## config.mk

```make
export PLATFORM = ihp-sg13g2
export DESIGN_NAME = mem_ddr_load_ctrl
export DESIGN_NICKNAME = d
export VERILOG_FILES = /design/src/rtl/mem_ddr_load_ctrl.sv
export SDC_FILE = /design/constraint.sdc
export NUM_CORES = 1
export LEC_CHECK = 0
export BUFFER_PORTS_ARGS = -buffer_cell sg13g2_buf_1
export CORE_MARGIN = 20
export CORE_UTILIZATION = 56
export CTS_CLUSTER_DIAMETER = 50
export DETAILED_ROUTE_END_ITERATION = 10
export PLACE_DENSITY = 0.89
export SETUP_SLACK_MARGIN = 0.5
export SYNTH_ARGS = -nofsm -noshare
export SYNTH_HDL_FRONTEND = slang
export SYNTH_SLANG_ARGS = --single-unit
export TNS_END_PERCENT = 100
```

## constraint.sdc

```tcl
create_clock -name clk -period 2.3 [get_ports clk]
set_input_delay 0.46 -clock clk [delete_from_list [all_inputs] [get_ports clk]]
set_output_delay 0.46 -clock clk [all_outputs]
set_load 0.02 [all_outputs]
```

## src/rtl/mem_ddr_load_ctrl.sv

```systemverilog
// ---------------------------------------------------------------------------
// mem_ddr_load_ctrl
//
// Sequences one DDR->SRAM bulk load. A byte-length transfer is split into
// whole lines (NUM_WORDS_IN_LINE bytes each). One DDR line read is issued at
// a time, and the returned line is presented to the SRAM write port together
// with a byte mask until the arbiter acknowledges it. At most one line is in
// flight. Only the final line can carry a partial mask.
//
// Ports
//   clk, rst_n     clock, asynchronous active-low reset
//   start          1-cycle request, sampled only while idle
//   ddr_addr       DDR byte start address (line aligned), latched on start
//   sram_addr      SRAM byte start address (line aligned), latched on start
//   len_bytes      transfer length in bytes, latched on start
//   abort          cancels the transfer in progress (ignored while idle)
//   busy           high from the cycle after start until the controller is idle again
//   done           1-cycle pulse after the last line is acked (or for a zero length)
//   ddr_req        1-cycle read request; ddr_req_addr carries the line address
//   ddr_valid      returned line valid, ddr_data carries the line
//   sram_wr        write request, held with addr/data/mask until sram_ack
//   sram_wr_addr   SRAM line address
//   sram_wr_data   registered line data
//   sram_wr_mask   byte enables, bit i enables byte i
//   sram_ack       write accepted by the arbiter
// ---------------------------------------------------------------------------
module mem_ddr_load_ctrl #(
    parameter int WORD_WIDTH        = 8,
    parameter int NUM_WORDS_IN_LINE = 32,
    parameter int ADDR_WIDTH        = 19,
    parameter int LEN_WIDTH         = 16
) (
    input  logic                                    clk,
    input  logic                                    rst_n,
    input  logic                                    start,
    input  logic [31:0]                             ddr_addr,
    input  logic [ADDR_WIDTH-1:0]                   sram_addr,
    input  logic [LEN_WIDTH-1:0]                    len_bytes,
    input  logic                                    abort,
    output logic                                    busy,
    output logic                                    done,
    output logic                                    ddr_req,
    output logic [31:0]                             ddr_req_addr,
    input  logic                                    ddr_valid,
    input  logic [WORD_WIDTH*NUM_WORDS_IN_LINE-1:0] ddr_data,
    output logic                                    sram_wr,
    output logic [ADDR_WIDTH-1:0]                   sram_wr_addr,
    output logic [WORD_WIDTH*NUM_WORDS_IN_LINE-1:0] sram_wr_data,
    output logic [NUM_WORDS_IN_LINE-1:0]            sram_wr_mask,
    input  logic                                    sram_ack
);

    localparam int LINE_W = WORD_WIDTH * NUM_WORDS_IN_LINE;
    localparam int OFF_W  = $clog2(NUM_WORDS_IN_LINE);
    localparam int CNT_W  = LEN_WIDTH - OFF_W + 1;

    localparam logic [31:0]                  DDR_STEP   = 32'(NUM_WORDS_IN_LINE);
    localparam logic [ADDR_WIDTH-1:0]        SRAM_STEP  = ADDR_WIDTH'(NUM_WORDS_IN_LINE);
    localparam logic [CNT_W-1:0]             CNT_ONE    = CNT_W'(1);
    localparam logic [CNT_W-1:0]             CNT_ZERO   = {CNT_W{1'b0}};
    localparam logic [OFF_W-1:0]             OFF_ZERO   = {OFF_W{1'b0}};
    localparam logic [LINE_W-1:0]            LINE_ZERO  = {LINE_W{1'b0}};
    localparam logic [NUM_WORDS_IN_LINE-1:0] MASK_ZERO  = {NUM_WORDS_IN_LINE{1'b0}};
    localparam logic [NUM_WORDS_IN_LINE-1:0] MASK_ONES  = {NUM_WORDS_IN_LINE{1'b1}};
    localparam logic [ADDR_WIDTH-1:0]        SADDR_ZERO = {ADDR_WIDTH{1'b0}};
    localparam logic [LEN_WIDTH-1:0]         LEN_ZERO   = {LEN_WIDTH{1'b0}};

    typedef enum logic [2:0] {
        ST_IDLE  = 3'd0,
        ST_REQ   = 3'd1,
        ST_WAIT  = 3'd2,
        ST_WRITE = 3'd3,
        ST_DONE  = 3'd4
    } state_t;

    // Byte mask for the final line: the low 'rem' bytes, or the full line when
    // the length is an exact multiple of the line size.
    function automatic logic [NUM_WORDS_IN_LINE-1:0] tail_mask(input logic [OFF_W-1:0] rem);
        logic [NUM_WORDS_IN_LINE-1:0] m;
        for (int i = 0; i < NUM_WORDS_IN_LINE; i++) begin
            m[i] = (rem == OFF_ZERO) || (i < int'(rem));
        end
        return m;
    endfunction

    state_t                       state_q, state_d;
    logic                         busy_q, busy_d;
    logic                         done_q, done_d;
    logic                         ddr_req_q, ddr_req_d;
    logic [31:0]                  ddr_req_addr_q, ddr_req_addr_d;
    logic                         sram_wr_q, sram_wr_d;
    logic [ADDR_WIDTH-1:0]        sram_wr_addr_q, sram_wr_addr_d;
    logic [LINE_W-1:0]            sram_wr_data_q, sram_wr_data_d;
    logic [NUM_WORDS_IN_LINE-1:0] sram_wr_mask_q, sram_wr_mask_d;
    // Current line addresses, lines still to write (including the current one)
    // and the byte remainder that shapes the last line's mask.
    logic [31:0]                  cur_ddr_q, cur_ddr_d;
    logic [ADDR_WIDTH-1:0]        cur_sram_q, cur_sram_d;
    logic [CNT_W-1:0]             lines_q, lines_d;
    logic [OFF_W-1:0]             rem_q, rem_d;

    logic [CNT_W-1:0]             start_lines_s;
    logic                         last_line_s;

    // Line count of the requested transfer, rounded up to whole lines.
    always_comb begin
        start_lines_s = CNT_W'(len_bytes >> OFF_W)
                      + ((len_bytes[OFF_W-1:0] != OFF_ZERO) ? CNT_ONE : CNT_ZERO);
        last_line_s   = (lines_q == CNT_ONE);
    end

    // Next-state and next-output logic; every output is registered.
    always_comb begin
        state_d        = state_q;
        busy_d         = busy_q;
        done_d         = 1'b0;
        ddr_req_d      = 1'b0;
        ddr_req_addr_d = 32'd0;
        sram_wr_d      = sram_wr_q;
        sram_wr_addr_d = sram_wr_addr_q;
        sram_wr_data_d = sram_wr_data_q;
        sram_wr_mask_d = sram_wr_mask_q;
        cur_ddr_d      = cur_ddr_q;
        cur_sram_d     = cur_sram_q;
        lines_d        = lines_q;
        rem_d          = rem_q;

        if (abort && (state_q != ST_IDLE)) begin
            // Abort beats any concurrent ddr_valid or sram_ack.
            state_d        = ST_IDLE;
            busy_d         = 1'b0;
            sram_wr_d      = 1'b0;
            sram_wr_addr_d = SADDR_ZERO;
            sram_wr_data_d = LINE_ZERO;
            sram_wr_mask_d = MASK_ZERO;
        end else begin
            case (state_q)
                ST_IDLE: begin
                    if (start) begin
                        cur_ddr_d  = ddr_addr;
                        cur_sram_d = sram_addr;
                        lines_d    = start_lines_s;
                        rem_d      = len_bytes[OFF_W-1:0];
                        if (len_bytes != LEN_ZERO) begin
                            state_d        = ST_REQ;
                            busy_d         = 1'b1;
                            ddr_req_d      = 1'b1;
                            ddr_req_addr_d = ddr_addr;
                        end else begin
                            state_d = ST_DONE;
                            done_d  = 1'b1;
                        end
                    end else begin
                        state_d = ST_IDLE;
                    end
                end
                ST_REQ: begin
                    state_d = ST_WAIT;
                end
                ST_WAIT: begin
                    if (ddr_valid) begin
                        state_d        = ST_WRITE;
                        sram_wr_d      = 1'b1;
                        sram_wr_addr_d = cur_sram_q;
                        sram_wr_data_d = ddr_data;
                        sram_wr_mask_d = last_line_s ? tail_mask(rem_q) : MASK_ONES;
                    end else begin
                        state_d = ST_WAIT;
                    end
                end
                ST_WRITE: begin
                    if (sram_ack) begin
                        sram_wr_d      = 1'b0;
                        sram_wr_addr_d = SADDR_ZERO;
                        sram_wr_data_d = LINE_ZERO;
                        sram_wr_mask_d = MASK_ZERO;
                        if (last_line_s) begin
                            state_d = ST_DONE;
                            done_d  = 1'b1;
                            busy_d  = 1'b0;
                        end else begin
                            // Address arithmetic wraps silently at the port width.
                            state_d        = ST_REQ;
                            cur_ddr_d      = cur_ddr_q + DDR_STEP;
                            cur_sram_d     = cur_sram_q + SRAM_STEP;
                            lines_d        = lines_q - CNT_ONE;
                            ddr_req_d      = 1'b1;
                            ddr_req_addr_d = cur_ddr_q + DDR_STEP;
                        end
                    end else begin
                        state_d = ST_WRITE;
                    end
                end
                ST_DONE: begin
                    state_d = ST_IDLE;
                    busy_d  = 1'b0;
                end
                default: begin
                    state_d        = ST_IDLE;
                    busy_d         = 1'b0;
                    sram_wr_d      = 1'b0;
                    sram_wr_addr_d = SADDR_ZERO;
                    sram_wr_data_d = LINE_ZERO;
                    sram_wr_mask_d = MASK_ZERO;
                end
            endcase
        end
    end

    // State, output and datapath registers.
    always_ff @(posedge clk or negedge rst_n) begin
        if (!rst_n) begin
            state_q        <= ST_IDLE;
            busy_q         <= 1'b0;
            done_q         <= 1'b0;
            ddr_req_q      <= 1'b0;
            ddr_req_addr_q <= 32'd0;
            sram_wr_q      <= 1'b0;
            sram_wr_addr_q <= SADDR_ZERO;
            sram_wr_data_q <= LINE_ZERO;
            sram_wr_mask_q <= MASK_ZERO;
            cur_ddr_q      <= 32'd0;
            cur_sram_q     <= SADDR_ZERO;
            lines_q        <= CNT_ZERO;
            rem_q          <= OFF_ZERO;
        end else begin
            state_q        <= state_d;
            busy_q         <= busy_d;
            done_q         <= done_d;
            ddr_req_q      <= ddr_req_d;
            ddr_req_addr_q <= ddr_req_addr_d;
            sram_wr_q      <= sram_wr_d;
            sram_wr_addr_q <= sram_wr_addr_d;
            sram_wr_data_q <= sram_wr_data_d;
            sram_wr_mask_q <= sram_wr_mask_d;
            cur_ddr_q      <= cur_ddr_d;
            cur_sram_q     <= cur_sram_d;
            lines_q        <= lines_d;
            rem_q          <= rem_d;
        end
    end

    assign busy         = busy_q;
    assign done         = done_q;
    assign ddr_req      = ddr_req_q;
    assign ddr_req_addr = ddr_req_addr_q;
    assign sram_wr      = sram_wr_q;
    assign sram_wr_addr = sram_wr_addr_q;
    assign sram_wr_data = sram_wr_data_q;
    assign sram_wr_mask = sram_wr_mask_q;

endmodule

```

==> results of run 1 <==
-- power groups by stage --
stage               Combinational [mW]  Clock, mW  Sequential (mW)
floorplan                         3.31          0             13.9
global route                      6.94       8.31             13.6
global placement                  5.78          0             13.4
detailed placement                6.04          0             13.5
finish                            6.51       8.10             13.5
CTS                               6.30       8.04             13.5
-- metrics by stage --
step           power (mW)  utilization, %
6_report             28.1            72.7
5_1_grt              28.9            72.7
4_1_cts              27.8            72.5
3_5_place_dp         19.5            65.9
3_3_place_gp         19.2            65.9
2_1_floorplan        17.2               -
-- cell families (layout without fill, tap and decap cells) --
family,Yosys count,after routing,share of synthesized area [%]
other,0,1,0
xor gates and xnor gates,31,31,1.28
DFF,412,412,57.5
buffers and inverters,542,1430,10.8
and+or+nand+nor,608,608,15.7
AOI/OAI and AO/OA,529,529,14.3
muxes,7,7,0.362
-- metal layers --
layer	vias up	share of wire, %	GRT usage, %
Metal4	132	12	3.37
Metal5	-	1.3	0.402
Metal3	1816	43	27.0
Metal1	9141	-	-
Metal2	10300	44	41.6
-- critical path, cell delays in order (launching register included) --
cell,delay (ns)
dfrbpq_1,0.23
buf_1,0.18
a21o_1,0.14
o21ai_1,0.09
a21oi_2,0.12
buf_4,0.15
buf_2,0.15
buf_2,0.16
buf_2,0.15
nand3_1,0.14
o21ai_1,0.10
-- layout make-up --
cell class	count	area [um^2]
fill	2252	16800
inverter	326	1770
clock buffer	91	3950
timing repair buffer	994	7480
multi-input combinational	1175	11100
antenna	1	5.44
sequential	412	20200
clock inverter	19	132
-- flip-flops by register name, indices dropped and copies added, names as in the netlist --
signal,count
busy,1
cur_ddr_q,32
cur_sram_q,19
ddr_req,1
ddr_req_addr,32
done,1
lines_q,12
rem_q,5
sram_wr,1
sram_wr_addr,19
sram_wr_data,256
sram_wr_mask,31
state_q,2
-- cell usage after synthesis, types with 23 or more instances --
| library cell | count |
|---|---|
| nand4_1 | 25 |
| nor2_1 | 49 |
| o21ai_1 | 403 |
| buf_2 | 87 |
| a21o_1 | 30 |
| xnor2_1 | 27 |
| dfrbpq_1 | 412 |
| inv_1 | 326 |
| nand2b_1 | 23 |
| buf_1 | 102 |
| a21oi_1 | 44 |
| a22oi_1 | 51 |
| nand2_1 | 100 |
| nand3_1 | 315 |
-- worst paths after layout --
check | from | endpoint | slack (ns) | cells past startpoint
worst min register to register | sram_wr_mask[28] | sram_wr_mask[28] | 0.28 | 2
worst max-delay path | state_q[0] | sram_wr_data[114] | 0.53 | 10
worst min-delay path | ddr_data[69] | sram_wr_data[69] | 0.23 | 3
max in group asynchronous | rst_n | sram_wr_data[23] | 1.03 | 4
min in group asynchronous | rst_n | sram_wr_data[222] | 0.62 | 2
worst max register to register | state_q[0] | sram_wr_data[114] | 0.53 | 10
-- what timing repair did --
| action | 4_1_cts | 5_1_grt |
|---|---|---|
| setup endpoints to repair | 50 | 163 |
| pin swaps | 0 | 2 |
| resized for setup | 3 | 33 |
| setup buffers | 0 | 2 |
==> out/qor.csv, run 1 <==
metric,value,unit
outcome,finished with violations,
violated checks,max-fanout violations,
Metal3 WL post-DR,51300,um
CTS max path bufs,3,
"Hold Vio Cnt, Final",0,
WP data required,2.54,ns
DRC,0,
vias per cell,7.08,
Setup crit end kind,flip-flop,
final non-filler cell total,3018,
Skew-Pair Late Insertion Delay,0.40,ns
worst hold path class,input pin to flip-flop,
Setup Total Neg Slack,0,ns
Final WS setup,0.530,ns
synth warn,1,
Synth top area share,57.5,%
Synth cell types,31,
placed cell count,2905,
largest net degree at the start of global routing,17,
sequential element share of the synthesized area,57.5,%
leading area contributor after synthesis,dfrbpq_1,
die extent in x,290,um
Int Pwr,20.0,mW
area growth from synthesis to layout,27.4,%
post-synthesis cell count,2129,
Overall Global Routing Usage,17.6,%
worst-path fanout max,8,
ranking of synthesized cells by area,"dfrbpq_1, o21ai_1, nand3_1",
Final Slew Violations,0,
RSZ-0062 raised after global routing,true,
Net Sw Power,8.11,mW
Final Cycle Share,76.9,%
CTS Hold Bufs,0,
Metal2 wire length,52400,um
I/O pins,672,
Lkg Pwr,1450,nW
initial antenna violation count,0,
First DRT Iteration DRCs,2509,
hold_ws,0.227,ns
Mapped Nets,2458,
Main synth FF type,dfrbpq_1,
clock share of power,28.8,%
Worst Path Arrival,2.01,ns
Max VDD drop,0.00876,V
DRT antenna net count,0,
Power Dens Cells,629,nW/um^2
Starting Density,57.1,%
"wirelength, routed",119000,um
n_taps,0,
fin crit period,1.77,ns
DR pass1 iterations,5,
Max Cap Viol,0,
Die Area,84300,um^2
Worst-Margin Slew,0.458,ns
area post-placement,40500,um^2
row count,65,
share of cells above drive strength 1,6.36,%
combinational power share,23.2,%
"commonest non-fill, non-tap cell in the layout",buf_1,
f_max,565,MHz
sequential share of power,48.0,%
sw frac,28.8,%
"commonest cells after routing, fill and taps aside","buf_1, dfrbpq_1, o21ai_1",
CTS Sinks,412,
Crit Path Category,flip-flop to flip-flop,
number of synthesized register bits,412,
CTS tree,done,
"Design Area, Final",44700,um^2
clock skew,0.00800,ns
mapped cell area,35100,um^2
clk slew on worst S/H paths,0.03,ns
CTS Root Buffer Type,buf_8,
post-detail-place hpwl,86700,um
first-pass GRT wire length,168000,um
TritonCTS buffer count,78,
max-fanout violation count,1,
via count,21400,
vias in the first global route,19800,
drt wl/cell,39.5,um
core area,61400,um^2
IO Port Bufs,671,
DR WL Metal4,13800,um
CTS H-tree lvls,4,
NumNets Final,3316,
Syn Area/Cell,16.5,um^2
total congestion overflow,0,
Worst Setup Start Kind,flip-flop,
gpl congestion,0.715,
final setup fails,0,
die extent in y,290,um
dpl ws,0.317,ns
Max-Slew Margin vs Limit,81.7,%
No activity file was read; power rests on OpenSTA's default activity.
==> inputs of run 2 (changes only) <==
Settings changed: CORE_UTILIZATION 56 to 52, PLACE_DENSITY 0.89 to 0.83.
Clock period 2.3 ns to 1.71 ns, I/O delays scaled along.
==> out/qor.csv, run 2 (same netlist as run 1, synthesis figures left out) <==
metric,value,unit,change
outcome,finished with violations,,
combinational power share,28.8,%,+5.6 points
Largest register FFs,256,,unchanged
sw frac,28.9,%,+0.048 points
Power Dens Cells,876,nW/um^2,+39%
dpl ws,-0.0375,ns,-0.355 ns
clk slew on worst S/H paths,0.03,ns,about the same
fin crit period,1.51,ns,-0.264 ns
DR pass1 iterations,5,,unchanged
"Hold Vio Cnt, Final",0,,unchanged
clock share of power,29.5,%,+0.7 points
RSZ-0062 raised after global routing,true,,
NumNets Final,3463,,+4.4%
Max-Slew Margin vs Limit,86.8,%,+5.1 points
First DRT Iteration DRCs,3252,,+30%
CTS Root Buffer Type,buf_8,,
DRC,0,,unchanged
DRT antenna net count,0,,unchanged
worst hold path class,input pin to flip-flop,,
sequential share of power,41.6,%,-6.4 points
TritonCTS buffer count,82,,+5.1%
"commonest non-fill, non-tap cell in the layout",buf_1,,
IO Port Bufs,671,,unchanged
area growth from synthesis to layout,42.6,%,
n_taps,0,,unchanged
Worst Setup Start Kind,flip-flop,,
violated checks,max-fanout violations,,
"Design Area, Final",50000,um^2,+12%
vias in the first global route,20800,,+5.5%
final setup fails,0,,unchanged
Int Pwr,31.2,mW,+56%
core area,65600,um^2,+6.8%
initial antenna violation count,0,,unchanged
CTS H-tree lvls,4,,unchanged
Starting Density,53.4,%,-3.7 points
drt wl/cell,44.8,um,+14%
fillers,2239,,-0.58%
row count,67,,+3.1%
die extent in y,300,um,+3.3%
Setup Total Neg Slack,0,ns,unchanged
f_max,664,MHz,+18%
area post-placement,41600,um^2,+2.9%
final non-filler cell total,3182,,+5.4%
Worst Path Arrival,1.77,ns,-0.24 ns
CTS max path bufs,3,,unchanged
Crit Path Category,flip-flop to flip-flop,,
Net Sw Power,12.7,mW,+56%
worst-path fanout max,8,,unchanged
Max VDD drop,0.0158,V,+80%
Overall Global Routing Usage,18.0,%,+0.38 points
Skew-Pair Late Insertion Delay,0.42,ns,+0.02 ns
Lkg Pwr,1520,nW,+5.1%
CTS Hold Bufs,0,,unchanged
placed cell count,2951,,+1.6%
Tot Pwr,43.8,mW,+56%
"wirelength, routed",142000,um,+20%
largest net degree at the start of global routing,17,,unchanged
via count,23700,,+11%
post-detail-place hpwl,85800,um,-1.0%
Die Area,89800,um^2,+6.6%
"commonest cells after routing, fill and taps aside","buf_1, o21ai_1, dfrbpq_1",,
Worst-Margin Slew,0.331,ns,-0.128 ns
Final WS setup,0.205,ns,-0.326 ns
gpl congestion,0.663,,-7.2%
Final Cycle Share,88.0,%,+11 points
Setup crit end kind,flip-flop,,
Final Slew Violations,0,,unchanged
CTS tree,done,,
Max Cap Viol,0,,unchanged
first-pass GRT wire length,180000,um,+6.9%
I/O pins,672,,unchanged
vias per cell,7.45,,+5.3%
clock skew,0.0158,ns,+0.00780 ns
share of cells above drive strength 1,15.7,%,+9.3 points
WP data required,1.97,ns,-0.57 ns
n_diodes,0,,-1
CTS Sinks,412,,unchanged
total congestion overflow,0,,unchanged
max-fanout violation count,1,,unchanged
die extent in x,300,um,+3.3%
==> run 2: repair_timing <==
item | 4_1_cts | 5_1_grt
setup buffers | 48 | 51
gates resized for setup | 184 | 234
endpoints found under the setup margin | 401 | 420
pin swaps | 67 | 151
==> run 2: final timing paths <==
kind	cells after the start	slack, ns	to	startpoint
max	10	0.20	sram_wr_data[33]	state_q[0]
min	3	0.09	sram_wr_data[68]	ddr_data[68]
max reg2reg	10	0.20	sram_wr_data[33]	state_q[0]
min reg2reg	2	0.29	cur_ddr_q[3]	cur_ddr_q[3]
max in group asynchronous	4	0.74	sram_wr_data[83]	rst_n
min in group asynchronous	3	0.36	sram_wr_data[204]	rst_n
==> run 2: area by class of cell <==
| class | instances | area [um^2] | share of cell area [%] |
|---|---|---|---|
| flip-flops and latches | 412 | 20200 | 40.4 |
| repair buffers | 1137 | 11600 | 23.2 |
| multi-input cells | 1175 | 11500 | 22.9 |
| clock inverters | 21 | 138 | 0.276 |
| inverters | 326 | 1780 | 3.55 |
| clock buffers | 111 | 4810 | 9.61 |
==> run 2: worst max-delay path, cell delays in order, from the launching register on <==
cell and delay [ns]:
dfrbpq_2 0.20, mux2_1 0.14, o21ai_1 0.09, a21oi_2 0.13, buf_8 0.13, buf_2 0.10, buf_16 0.09, buf_8 0.09
buf_8 0.09, nand3_1 0.16, o21ai_1 0.12
==> run 2: stage by stage <==
step | hold WS, ns | util (%)
4_1_cts | 0.0397 | 73.3
3_5_place_dp | 0.277 | 63.4
3_3_place_gp | 0.272 | 63.4
5_1_grt | 0.0482 | 76.2
6_report | 0.0920 | 76.2
2_1_floorplan | 0.262 | -
==> run 2: power groups by stage <==
stage	Sequential [mW]	Clock (mW)	Combinational (mW)
final	18.3	12.9	12.6
after global routing	18.4	13.2	13.2
after CTS	18.0	12.7	10.4
after detailed placement	18.1	0	8.90
after global placement	18.0	0	8.62
after floorplan	18.6	0	4.52
==> run 2: metal layers <==
| metal | GRT usage, % | wire length [um] | up-vias |
|---|---|---|---|
| Metal1 | - | - | 9480 |
| Metal2 | 42.0 | 58700 | 11000 |
| Metal3 | 26.4 | 55500 | 2856 |
| Metal4 | 5.13 | 24600 | 385 |
| Metal5 | 0.639 | 3690 | - |
==> inputs of run 3 (changes only) <==
Settings changed: CORE_UTILIZATION 52 to 53, CTS_BUF_LIST from default to sg13g2_buf_4, PLACE_DENSITY 0.83 to 0.85.
==> out/qor.csv, run 3 (same netlist as run 1, synthesis figures left out) <==
metric,value,unit,change
Worst Setup Start Kind,flip-flop,,
IO Port Bufs,671,,unchanged
clock skew,0.0301,ns,+0.0143 ns
RSZ-0062 raised after global routing,true,,
CTS Sinks,412,,unchanged
Die Area,88400,um^2,-1.6%
sequential share of power,46.9,%,+5.3 points
vias in the first global route,20600,,-1.1%
"wirelength, routed",150000,um,+5.2%
fillers,1859,,-17%
DRC,0,,unchanged
Max-Slew Margin vs Limit,86.3,%,-0.52 points
core area,65000,um^2,-0.93%
Crit Path Category,flip-flop to flip-flop,,
multi-input logic area,11500,um^2,about the same
Final Slew Violations,0,,unchanged
first-pass GRT wire length,179000,um,-0.51%
TritonCTS buffer count,77,,-6.1%
clock share of power,11.8,%,-18 points
I/O pins,672,,unchanged
Max VDD drop,0.0185,V,+17%
DR WL Metal4,26100,um,+6.3%
vias per cell,7.52,,+0.87%
die extent in y,297,um,-0.82%
First DRT Iteration DRCs,3552,,+9.2%
area growth from synthesis to layout,47.9,%,
DRT antenna net count,0,,unchanged
"Hold Vio Cnt, Final",0,,unchanged
initial antenna violation count,0,,unchanged
Final Cycle Share,91.8,%,+3.8 points
drt wl/cell,46.3,um,+3.4%
worst-path fanout max,8,,unchanged
"commonest non-fill, non-tap cell in the layout",buf_1,,
register area,20500,um^2,+1.2%
Lkg Pwr,1480,nW,-2.6%
WP data required,2.02,ns,+0.05 ns
max-fanout violation count,1,,unchanged
sw frac,31.3,%,+2.4 points
final non-filler cell total,3239,,+1.8%
CTS H-tree lvls,4,,unchanged
via count,24400,,+2.7%
combinational power share,41.3,%,+12 points
f_max,637,MHz,-4.1%
"commonest cells after routing, fill and taps aside","buf_1, o21ai_1, inv_1",,
fin crit period,1.57,ns,+0.0643 ns
clk slew on worst S/H paths,0.07,ns,+0.04 ns
DR pass1 iterations,5,,unchanged
Largest register FFs,256,,unchanged
Net Sw Power,12.3,mW,-2.8%
placed cell count,2935,,-0.54%
Overall Global Routing Usage,17.9,%,-0.10 points
final setup fails,0,,unchanged
Worst-Margin Slew,0.344,ns,+0.0130 ns
Starting Density,53.9,%,+0.50 points
Power Dens Cells,759,nW/um^2,-13%
outcome,finished with violations,,
post-detail-place hpwl,83200,um,-3.1%
Metal3 WL post-DR,59600,um,+7.4%
Max Cap Viol,0,,unchanged
Tot Pwr,39.4,mW,-10%
row count,67,,unchanged
largest net degree at the start of global routing,17,,unchanged
CTS tree,done,,
CTS max path bufs,3,,unchanged
gpl congestion,0.678,,+2.2%
n_taps,0,,unchanged
hold_ws,0.0348,ns,-0.0572 ns
highest routed layer,Metal5,,
CTS Root Buffer Type,buf_4,,
Setup crit end kind,flip-flop,,
die extent in x,297,um,-0.82%
n_diodes,0,,unchanged
total congestion overflow,0,,unchanged
worst hold path class,input pin to flip-flop,,
share of cells above drive strength 1,29.2,%,+13 points
violated checks,max-fanout violations,,
Metal2 wire length,61500,um,+4.8%
Setup Total Neg Slack,0,ns,unchanged
Int Pwr,27.1,mW,-13%
Worst Path Arrival,1.88,ns,+0.11 ns
Skew-Pair Late Insertion Delay,0.49,ns,+0.07 ns
NumNets Final,3543,,+2.3%
## run 3: worst max-delay path: stages, from the launching register on
cell,delay (ns)
dfrbpq_2,0.21
buf_2,0.09
buf_8,0.08
nor3_2,0.04
buf_1,0.08
a21oi_2,0.12
buf_8,0.13
buf_8,0.08
buf_16,0.08
buf_16,0.08
buf_8,0.08
nand3_1,0.18
o21ai_1,0.16
## run 3: per-stage QoR
stage / util [%] / instance area [um^2] / setup WS (ns)
after global routing: 79.7 / 51900 / 0.0997
after CTS: 72.2 / 47000 / 0.356
after global placement: 63.2 / 41100 / 0.0710
final: 79.7 / 51900 / 0.140
after floorplan: - / 35300 / 0.400
after detailed placement: 63.2 / 41100 / -0.0963
## run 3: power groups by stage
stage	Combinational [mW]	Clock (mW)	Sequential (mW)
after global routing	16.8	4.85	18.5
after CTS	12.0	4.17	17.9
after floorplan	4.52	0	18.6
after global placement	8.17	0	18.0
after detailed placement	8.46	0	18.1
final	16.3	4.64	18.5
## run 3: final timing paths
| kind | from | end | slack [ns] | cells after the start |
|---|---|---|---|---|
| max | state_q[0] | sram_wr_data[125] | 0.14 | 12 |
| min | ddr_data[203] | sram_wr_data[203] | 0.03 | 3 |
| max reg2reg | state_q[0] | sram_wr_data[125] | 0.14 | 12 |
| min reg2reg | cur_sram_q[4] | cur_sram_q[4] | 0.30 | 2 |
| max in group asynchronous | rst_n | sram_wr_data[21] | 0.68 | 5 |
| min in group asynchronous | rst_n | sram_wr_data[39] | 0.44 | 2 |
## run 3: layout make-up
class / count / share of cell area, %
Clock buffer: 81 / 2.27
Timing Repair Buffer: 1222 / 32.3
Clock inverter: 23 / 0.409
Inverter: 326 / 3.43
Sequential cell: 412 / 39.5
Multi-Input combinational cell: 1175 / 22.1
## run 3: routing by layer
| metal | GRT usage (%) | vias to the layer above |
|---|---|---|
| Metal1 | - | 9589 |
| Metal2 | 43.2 | 11500 |
| Metal3 | 26.1 | 2999 |
| Metal4 | 4.05 | 272 |
| Metal5 | 0.436 | - |
## run 3: timing repair
item,CTS,global route
setup buffers,97,73
setup endpoints to repair,439,703
hold endpoints to repair,3,27
hold buffers,3,27
pin swaps,162,138
cloned,0,0
gates resized for setup,486,745
